File: src/rtl/lsu_pkg.sv
// Shared types, RV32I funct3 codes and request-decode helpers for the load/store unit.
// The misalignment helper is only referenced when LSU_MISALIGN_TRAP_EN is defined.
package lsu_pkg;

    typedef enum logic [2:0] {
        IDLE = 3'd0,
        RD   = 3'd1,
        DATA = 3'd2,
        WR   = 3'd3,
        RESP = 3'd4
    } lsu_state_t;

    localparam logic [2:0] LB  = 3'b000;
    localparam logic [2:0] LH  = 3'b001;
    localparam logic [2:0] LW  = 3'b010;
    localparam logic [2:0] LBU = 3'b100;
    localparam logic [2:0] LHU = 3'b101;
    localparam logic [2:0] SB  = 3'b000;
    localparam logic [2:0] SH  = 3'b001;
    localparam logic [2:0] SW  = 3'b010;

    function automatic logic lsu_bad_kind(input logic ld, input logic st, input logic [2:0] f3);
        logic bad;
        bad = 1'b0;
        if (ld == st) begin
            bad = 1'b1;
        end else if (ld) begin
            case (f3)
                LB, LH, LW, LBU, LHU: bad = 1'b0;
                default:              bad = 1'b1;
            endcase
        end else begin
            case (f3)
                SB, SH, SW: bad = 1'b0;
                default:    bad = 1'b1;
            endcase
        end
        return bad;
    endfunction

    function automatic logic lsu_misaligned(input logic [2:0] f3, input logic [1:0] lo);
        logic bad;
        case (f3[1:0])
            2'b01:   bad = lo[0];
            2'b10:   bad = (lo != 2'b00);
            default: bad = 1'b0;
        endcase
        return bad;
    endfunction

    // Size comes from funct3[1:0] for both loads and stores.
    function automatic logic [1:0] lsu_align_lo(input logic [2:0] f3, input logic [1:0] lo);
        logic [1:0] res;
        case (f3[1:0])
            2'b01:   res = {lo[1], 1'b0};
            2'b10:   res = 2'b00;
            default: res = lo;
        endcase
        return res;
    endfunction

endpackage

File: src/rtl/lsu_align.sv
// Combinational lane logic: load lane extraction with sign/zero extension,
// and byte/halfword merge of store data into the read-back RAM word.
module lsu_align
    import lsu_pkg::*;
(
    input  logic [2:0]  funct3,
    input  logic [1:0]  lane,
    input  logic [31:0] rdata,
    input  logic [15:0] wdata,
    output logic [31:0] load_data,
    output logic [31:0] merge_data
);

    logic [31:0] shifted_s;
    logic [31:0] mask_s;

    // Load path: bring the addressed lane down to bit 0, then extend.
    always_comb begin
        shifted_s = rdata >> {lane, 3'b000};
        case (funct3)
            LB:      load_data = {{24{shifted_s[7]}}, shifted_s[7:0]};
            LH:      load_data = {{16{shifted_s[15]}}, shifted_s[15:0]};
            LW:      load_data = shifted_s;
            LBU:     load_data = {24'h000000, shifted_s[7:0]};
            LHU:     load_data = {16'h0000, shifted_s[15:0]};
            default: load_data = 32'h0000_0000;
        endcase
    end

    // Store path: replace only the masked lane of the current RAM word.
    always_comb begin
        case (funct3)
            SB:      mask_s = 32'h0000_00FF << {lane, 3'b000};
            SH:      mask_s = 32'h0000_FFFF << {lane, 3'b000};
            default: mask_s = 32'h0000_0000;
        endcase
        merge_data = (rdata & ~mask_s) | (({16'h0000, wdata} << {lane, 3'b000}) & mask_s);
    end

endmodule

File: src/rtl/load_store_unit.sv
// RV32I load/store unit driving a single-port word RAM with registered read data.
// Define LSU_MISALIGN_TRAP_EN to reject misaligned halfword/word accesses instead of aligning them.
module load_store_unit
    import lsu_pkg::*;
#(
    parameter int ADDR_W = 5
) (
    input  logic              clk,
    input  logic              rst,
    input  logic              req_valid,
    output logic              req_ready,
    input  logic              req_load,
    input  logic              req_store,
    input  logic [2:0]        req_funct3,
    input  logic [31:0]       req_addr,
    input  logic [31:0]       req_wdata,
    output logic              rsp_valid,
    output logic [31:0]       rsp_rdata,
    output logic              rsp_err,
    output logic [ADDR_W-1:0] mem_addr,
    output logic              mem_load,
    output logic              mem_store,
    output logic [31:0]       mem_wdata,
    input  logic [31:0]       mem_rdata
);

    lsu_state_t         state_r;
    logic [ADDR_W+1:0]  addr_r;
    logic [2:0]         funct3_r;
    logic               is_store_r;
    logic [31:0]        wdata_r;
    logic [31:0]        rdata_r;
    logic               rsp_err_r;
    logic [31:0]        mem_wdata_r;

    logic               accept_s;
    logic               invalid_s;
    logic [31:0]        load_data_s;
    logic [31:0]        merge_data_s;
    logic               unused_s;

    assign accept_s = req_valid & req_ready;
    assign unused_s = ^req_addr[31:ADDR_W+2];

`ifdef LSU_MISALIGN_TRAP_EN
    assign invalid_s = lsu_bad_kind(req_load, req_store, req_funct3)
                     | lsu_misaligned(req_funct3, req_addr[1:0]);
`else
    assign invalid_s = lsu_bad_kind(req_load, req_store, req_funct3);
`endif

    lsu_align u_align (
        .funct3     (funct3_r),
        .lane       (addr_r[1:0]),
        .rdata      (mem_rdata),
        .wdata      (wdata_r[15:0]),
        .load_data  (load_data_s),
        .merge_data (merge_data_s)
    );

    // Transaction FSM and all registered response/write-data state.
    always_ff @(posedge clk) begin
        if (rst) begin
            state_r     <= IDLE;
            addr_r      <= '0;
            funct3_r    <= 3'b000;
            is_store_r  <= 1'b0;
            wdata_r     <= 32'h0000_0000;
            rdata_r     <= 32'h0000_0000;
            rsp_err_r   <= 1'b0;
            mem_wdata_r <= 32'h0000_0000;
        end else begin
            case (state_r)
                IDLE: begin
                    if (accept_s) begin
                        addr_r     <= {req_addr[ADDR_W+1:2], lsu_align_lo(req_funct3, req_addr[1:0])};
                        funct3_r   <= req_funct3;
                        is_store_r <= req_store;
                        wdata_r    <= req_wdata;
                        if (invalid_s) begin
                            rsp_err_r <= 1'b1;
                            rdata_r   <= 32'h0000_0000;
                            state_r   <= RESP;
                        end else if (req_store && (req_funct3 == SW)) begin
                            mem_wdata_r <= req_wdata;
                            state_r     <= WR;
                        end else begin
                            state_r <= RD;
                        end
                    end else begin
                        state_r <= IDLE;
                    end
                end
                RD: begin
                    state_r <= DATA;
                end
                DATA: begin
                    if (is_store_r) begin
                        mem_wdata_r <= merge_data_s;
                        state_r     <= WR;
                    end else begin
                        rdata_r   <= load_data_s;
                        rsp_err_r <= 1'b0;
                        state_r   <= RESP;
                    end
                end
                WR: begin
                    rdata_r   <= 32'h0000_0000;
                    rsp_err_r <= 1'b0;
                    state_r   <= RESP;
                end
                RESP: begin
                    rsp_err_r <= 1'b0;
                    state_r   <= IDLE;
                end
                default: begin
                    state_r <= IDLE;
                end
            endcase
        end
    end

    // Strobes are gated by rst so an abandoned transaction never reaches the RAM.
    assign req_ready = (state_r == IDLE);
    assign mem_load  = (state_r == RD)   & ~rst;
    assign mem_store = (state_r == WR)   & ~rst;
    assign rsp_valid = (state_r == RESP) & ~rst;
    assign mem_addr  = addr_r[ADDR_W+1:2];
    assign mem_wdata = mem_wdata_r;
    assign rsp_rdata = rdata_r;
    assign rsp_err   = rsp_err_r;

endmodule

File: config.mk
export PLATFORM = ihp-sg13g2
export DESIGN_NAME = load_store_unit
export DESIGN_NICKNAME = d
export VERILOG_FILES = /design/src/rtl/lsu_pkg.sv /design/src/rtl/lsu_align.sv /design/src/rtl/load_store_unit.sv
export SDC_FILE = /design/constraint.sdc
export NUM_CORES = 1
export LEC_CHECK = 0
export ABC_AREA = 1
export BUFFER_PORTS_ARGS = -buffer_cell sg13g2_buf_4
export CAP_MARGIN = 25
export CELL_PAD_IN_SITES_DETAIL_PLACEMENT = 0
export CELL_PAD_IN_SITES_GLOBAL_PLACEMENT = 1
export CORE_UTILIZATION = 41
export CTS_CLUSTER_SIZE = 7
export DETAILED_ROUTE_END_ITERATION = 6
export PLACE_DENSITY_LB_ADDON = 0.1
export SYNTH_ARGS = -nofsm -noshare
export SYNTH_HDL_FRONTEND = slang
export SYNTH_SLANG_ARGS = --single-unit
File: constraint.sdc
create_clock -name clk -period 1.7 [get_ports clk]
set_input_delay 0.425 -clock clk [delete_from_list [all_inputs] [get_ports clk]]
set_output_delay 0.425 -clock clk [all_outputs]
set_load 0.01 [all_outputs]
==> impl_metrics.toml, run 1 <==
[outcome]
run_status = "complete, but fails checks"
violations = "max-fanout violations"

[critical_path]
worstPathArrival_ns = 1.67
cp_top_family = "buffers and inverters"
crit_type = "reg2reg"
crit_required_ns = 1.87
crit_path_frequent_cell = "buf_1"
cpMaxStageDelayCell = "dfrbpq_1"
crit_buf_inv = 5
crit_chain = "inv_1 > nand2_1 > buf_1 > buf_2 > buf_1 > buf_1 > nand2_1 > nand3_1 > nor2_1 > nor2_1"
end_kind = "flop"
crit_path_max_fanout = 8
critPathLaunchType = "flop"
max_stage_delay_ns = 0.22

[grt]
globalRouteOverflowTotal = 0
antenna_found_initial = 0
use_metal4_pct = 0
grt_max_degree = 17
use_metal3_pct = 16.6
busiest_layer = "Metal2"
grt_util_metal2_pct = 21.8
grtUsageTotal_pct = 9.48
grt_pass1_wl_um = 42200
grt_pass1_vias = 6391

[logic_synthesis]
yosys_warnings = 1
synth_cells = 854
yosys.area.top_type_share_pct = 42.3
syn_avg_cell_area_um2 = 12.9
yosysSeqAreaShare_pct = 42.3
synth_largest_area_cell = "dfrbpq_1"
ys_seq_elements = 95
synthesis.area_um2 = 11000
synthDistinctLibCells = 24
synth_area_leaders = "dfrbpq_1, nand2_1, nand3_1"

[floorplan]
core_area_um2 = 25900
fp.dieW_um = 199
row_count = 42
die_h_um = 199
initial_core_util_pct = 42.5
io_pins = 178
n_tap_cell = 0
dieArea_um2 = 39500

[sta]
fmax_mhz = 667
worst_pin_slew_ns = 0.279
drv_slew = 0
slew_headroom_pct = 88.9
rsz0062_at_grt = "false"
skew_ns = 0.00291
drv_fanout = 1
finalHoldViolations = 0
finalSetupViolations = 0
fin_crit_sh_pct = 88.2
tns_ns = 0
period_minus_slack_ns = 1.50

[final_layout]
final_cell_mix = "nand2_1, buf_4, nand3_1, dfrbpq_1, tiehi"
antenna_cells = 0
layout_commonest_cell = "nand2_1"
fin_nets = 1250
area_growth_pct = 34.0
drive_gt1_share_pct = 20.8
final_cells = 1145

[power_and_ir_drop]
p_clk_share_pct = 34.3
ir_drop_uv = 20400
p_int_mw = 4.88
comb_power_share_pct = 13.3
p_leak_nw = 779
p_per_area_nw_per_um2 = 412
totalPowerFinal_mw = 6.07
switching_share_pct = 19.7
seqPwrFrac_pct = 52.5
p_sw_mw = 1.20

[clock_network]
cts_buffers = 17
htree_levels = 4
hold_buffers = 0
cts_tree = "done"
cts_root_buf = "buf_8"
postCtsSetupRepairBufs = 0
insertion_delay_ns = 0.30
clock_sinks = 95
cts_resized = 0
cts_max_path_buffers = 2
clk_pin_slew_ns = 0.03

[routing]
vias_per_cell = 5.36
drtPass1Iterations = 4
route.detailed.wl_per_inst_um = 24.2
drc = 0
vias = 6142
drtIter0Drc = 266
ant_nets = 0
drt_wl_total_um = 27700

[run]
drv_cap = 0

[place]
port_buffers = 152
placed_cells = 1127
gp_congestion = 0.544
place_hpwl_um = 23500

[min_path]
worstHoldPathType = "in2reg"
## layout make-up
type | instances | area (µm²)
fillers | 1533 | 11200
multi-input cells | 638 | 5430
flip-flops and latches | 95 | 4650
repair buffers | 241 | 2890
clock buffers | 17 | 749
tie cells | 95 | 689
inverters | 58 | 328
clock inverters | 1 | 5.44
## synthesized netlist by cell type
library cell,instances
a21oi_1,72
a21oi_2,1
a22oi_1,16
and2_1,1
buf_1,40
buf_2,13
buf_4,4
buf_8,5
dfrbpq_1,95
inv_1,53
inv_2,4
inv_4,1
nand2_1,231
nand2_2,15
nand2b_1,38
nand2b_2,10
nand3_1,96
nor2_1,66
nor2_2,20
nor2b_1,2
nor2b_2,7
nor3_1,1
o21ai_1,62
tiehi,1
## stage by stage
stage | util (%) | cell area (µm²) | hold slack, ns | setup slack (ns)
floorplan | - | 11700 | 0.291 | 0.226
global placement | 54.0 | 14000 | 0.298 | 0.157
detailed placement | 54.0 | 14000 | 0.301 | 0.119
CTS | 56.9 | 14700 | 0.266 | 0.210
global route | 56.9 | 14700 | 0.260 | 0.0505
finish | 56.9 | 14700 | 0.289 | 0.201
## path summary, 6_finish.rpt
path / startpoint / endpoint / slack, ns / cells past startpoint
worst min register to register: rsp_rdata[29]$_SDFFE_PP0P_ / rsp_rdata[29]$_SDFFE_PP0P_ / 0.30 / 2
worst min-delay path: req_addr[5] / addr_r[5]$_SDFFE_PP0P_ / 0.29 / 3
worst max register to register: state_r[0]$_SDFF_PP0_ / mem_wdata[18]$_SDFFE_PP0P_ / 0.20 / 10
worst max-delay path: state_r[0]$_SDFF_PP0_ / mem_wdata[18]$_SDFFE_PP0P_ / 0.20 / 10
## logic make-up after synthesis
kind of cell           share of synthesized area, %
AOI/OAI and AO/OA                              12.8
buffers and inverters                          8.30
DFF                                            42.3
other                                        0.0660
and+or+nand+nor                                36.6
## metal layers
metal   vias to the layer above  wire (µm)
Metal4                        0        555
Metal5                        -          0
Metal3                      115      13300
Metal1                     3306          -
Metal2                     2721      13800
## power by group through the flow
| stage | Sequential, mW | Combinational [mW] | Clock (mW) |
|---|---|---|---|
| finish | 3.19 | 0.807 | 2.08 |
| global route | 3.19 | 0.901 | 2.20 |
| CTS | 3.19 | 0.802 | 2.13 |
| detailed placement | 3.21 | 0.798 | 0 |
| global placement | 3.21 | 0.794 | 0 |
| floorplan | 3.20 | 0.479 | 0 |
## flip-flops by register name, summed over array words and instances (netlist names)
signal      flops
state_r         3
funct3_r        3
rsp_rdata      32
addr_r          7
mem_wdata      32
is_store_r      1
wdata_r        16
rsp_err         1
## worst reg2reg max path: stages, from the launching register on
cell and delay, ns:
dfrbpq_1 0.22, inv_1 0.06, nand2_1 0.08, buf_1 0.20, buf_2 0.17, buf_1 0.20, buf_1 0.21, nand2_1 0.08
nand3_1 0.05, nor2_1 0.05, nor2_1 0.07
Power figures use the tool's default switching activity.
==> run 2, diff against run 1 <==
--- a/config.mk
+++ b/config.mk
@@ -11,6 +11,7 @@
 export CELL_PAD_IN_SITES_DETAIL_PLACEMENT = 0
 export CELL_PAD_IN_SITES_GLOBAL_PLACEMENT = 1
 export CORE_UTILIZATION = 41
+export CTS_BUF_LIST = sg13g2_buf_4
 export CTS_CLUSTER_SIZE = 7
 export DETAILED_ROUTE_END_ITERATION = 6
 export PLACE_DENSITY_LB_ADDON = 0.1
==> impl_metrics.toml, run 2 (synthesis results as in run 1) <==
[grt]
grt_max_degree = 17
grt_pass1_vias = 6372
antenna_found_initial = 0
globalRouteOverflowTotal = 0
grtUsageTotal_pct = 9.41
grt_pass1_wl_um = 41800

[clock_network]
cts_root_buf = "buf_4"
postCtsSetupRepairBufs = 0
clock_sinks = 95
insertion_delay_ns = 0.30
cts_max_path_buffers = 2
htree_levels = 4
hold_buffers = 0
cts_resized = 0
cts_tree = "done"
clk_pin_slew_ns = 0.05
cts_buffers = 17

[floorplan]
io_pins = 178
initial_core_util_pct = 42.5
core_area_um2 = 25900
row_count = 42
fp.dieW_um = 199
n_tap_cell = 0
dieArea_um2 = 39500
die_h_um = 199

[sta]
fmax_mhz = 657
drv_fanout = 1
worst_pin_slew_ns = 0.278
fin_crit_sh_pct = 89.5
slew_headroom_pct = 88.9
skew_ns = 0.00740
period_minus_slack_ns = 1.52
rsz0062_at_grt = "false"
tns_ns = 0
finalHoldViolations = 0
drv_slew = 0
finalSetupViolations = 0

[outcome]
run_status = "complete, but fails checks"
violations = "max-fanout violations"

[routing]
drt_wl_total_um = 27500
vias = 6127
route.detailed.wl_per_inst_um = 24.0
drtPass1Iterations = 4
drtIter0Drc = 274
ant_nets = 0
drc = 0
vias_per_cell = 5.35

[critical_path]
crit_buf_inv = 5
worstPathArrival_ns = 1.70
cpMaxStageDelayCell = "dfrbpq_1"
end_kind = "flop"
crit_chain = "inv_1 > nand2_1 > buf_1 > buf_2 > buf_1 > buf_1 > nand2_1 > nand3_1 > nor2_1 > nor2_1"
crit_path_max_fanout = 8
cp_top_family = "buffers and inverters"
max_stage_delay_ns = 0.23
crit_path_frequent_cell = "buf_1"
crit_type = "reg2reg"
crit_required_ns = 1.88
critPathLaunchType = "flop"

[power_and_ir_drop]
p_clk_share_pct = 17.8
p_per_area_nw_per_um2 = 340
seqPwrFrac_pct = 65.6
p_leak_nw = 790
ir_drop_uv = 11500
switching_share_pct = 21.0
p_sw_mw = 1.02
p_int_mw = 3.82
comb_power_share_pct = 16.6

[final_layout]
final_cell_mix = "nand2_1, buf_4, nand3_1, dfrbpq_1, tiehi"
finalInstanceArea_um2 = 14200
antenna_cells = 0
drive_gt1_share_pct = 20.8
fin_nets = 1250
final_cells = 1145
layout_commonest_cell = "nand2_1"
area_growth_pct = 29.4

[place]
gp_congestion = 0.544
port_buffers = 152
place_hpwl_um = 23500
placed_cells = 1127
placed_cell_area_um2 = 14000

[min_path]
worstHoldPathType = "in2reg"

[run]
drv_cap = 0
run 2: routing by layer:
layer   up-vias  global-route usage [%]  wire length (µm)
Metal2     2715                    21.5             13600
Metal4        0                       0               578
Metal3      105                    16.6             13300
Metal1     3307                       -                 -
Metal5        -                       0                 0
run 2: worst min-delay path, delay by kind of cell:
kind            cells  cell delay [ns]
buf+inv             2             0.09
compound gates      1             0.05
run 2: power groups by stage:
| stage | Combinational, mW | Sequential (mW) | Clock [mW] |
|---|---|---|---|
| 5_1_grt | 0.899 | 3.17 | 0.969 |
| 4_1_cts | 0.801 | 3.17 | 0.893 |
| 3_3_place_gp | 0.794 | 3.21 | 0 |
| 3_5_place_dp | 0.798 | 3.21 | 0 |
| 6_report | 0.804 | 3.17 | 0.862 |
| 2_1_floorplan | 0.479 | 3.20 | 0 |
run 2: stage by stage:
step / total power [mW] / setup WS, ns / utilization, % / hold WS [ns]
floorplan: 3.68 / 0.226 / - / 0.291
global placement: 4.01 / 0.157 / 54.0 / 0.298
detailed placement: 4.01 / 0.119 / 54.0 / 0.301
CTS: 4.87 / 0.178 / 55.0 / 0.261
global route: 5.04 / 0.0398 / 55.0 / 0.234
finish: 4.84 / 0.178 / 55.0 / 0.279
run 2: worst paths after layout:
| path | depth (start not counted) | start | endpoint | slack, ns |
|---|---|---|---|---|
| max | 10 | state_r[0]$_SDFF_PP0_ | mem_wdata[18]$_SDFFE_PP0P_ | 0.18 |
| min | 3 | req_addr[5] | addr_r[5]$_SDFFE_PP0P_ | 0.28 |
| max reg2reg | 10 | state_r[0]$_SDFF_PP0_ | mem_wdata[18]$_SDFFE_PP0P_ | 0.18 |
| min reg2reg | 2 | rsp_rdata[29]$_SDFFE_PP0P_ | rsp_rdata[29]$_SDFFE_PP0P_ | 0.31 |
run 2: layout make-up:
type	instances	area (µm²)
fill	1587	11700
timing repair buffer	241	2890
tie	95	689
clock buffer	17	247
sequential	95	4650
multi-input combinational	638	5430
clock inverter	1	5.44
inverter	58	328
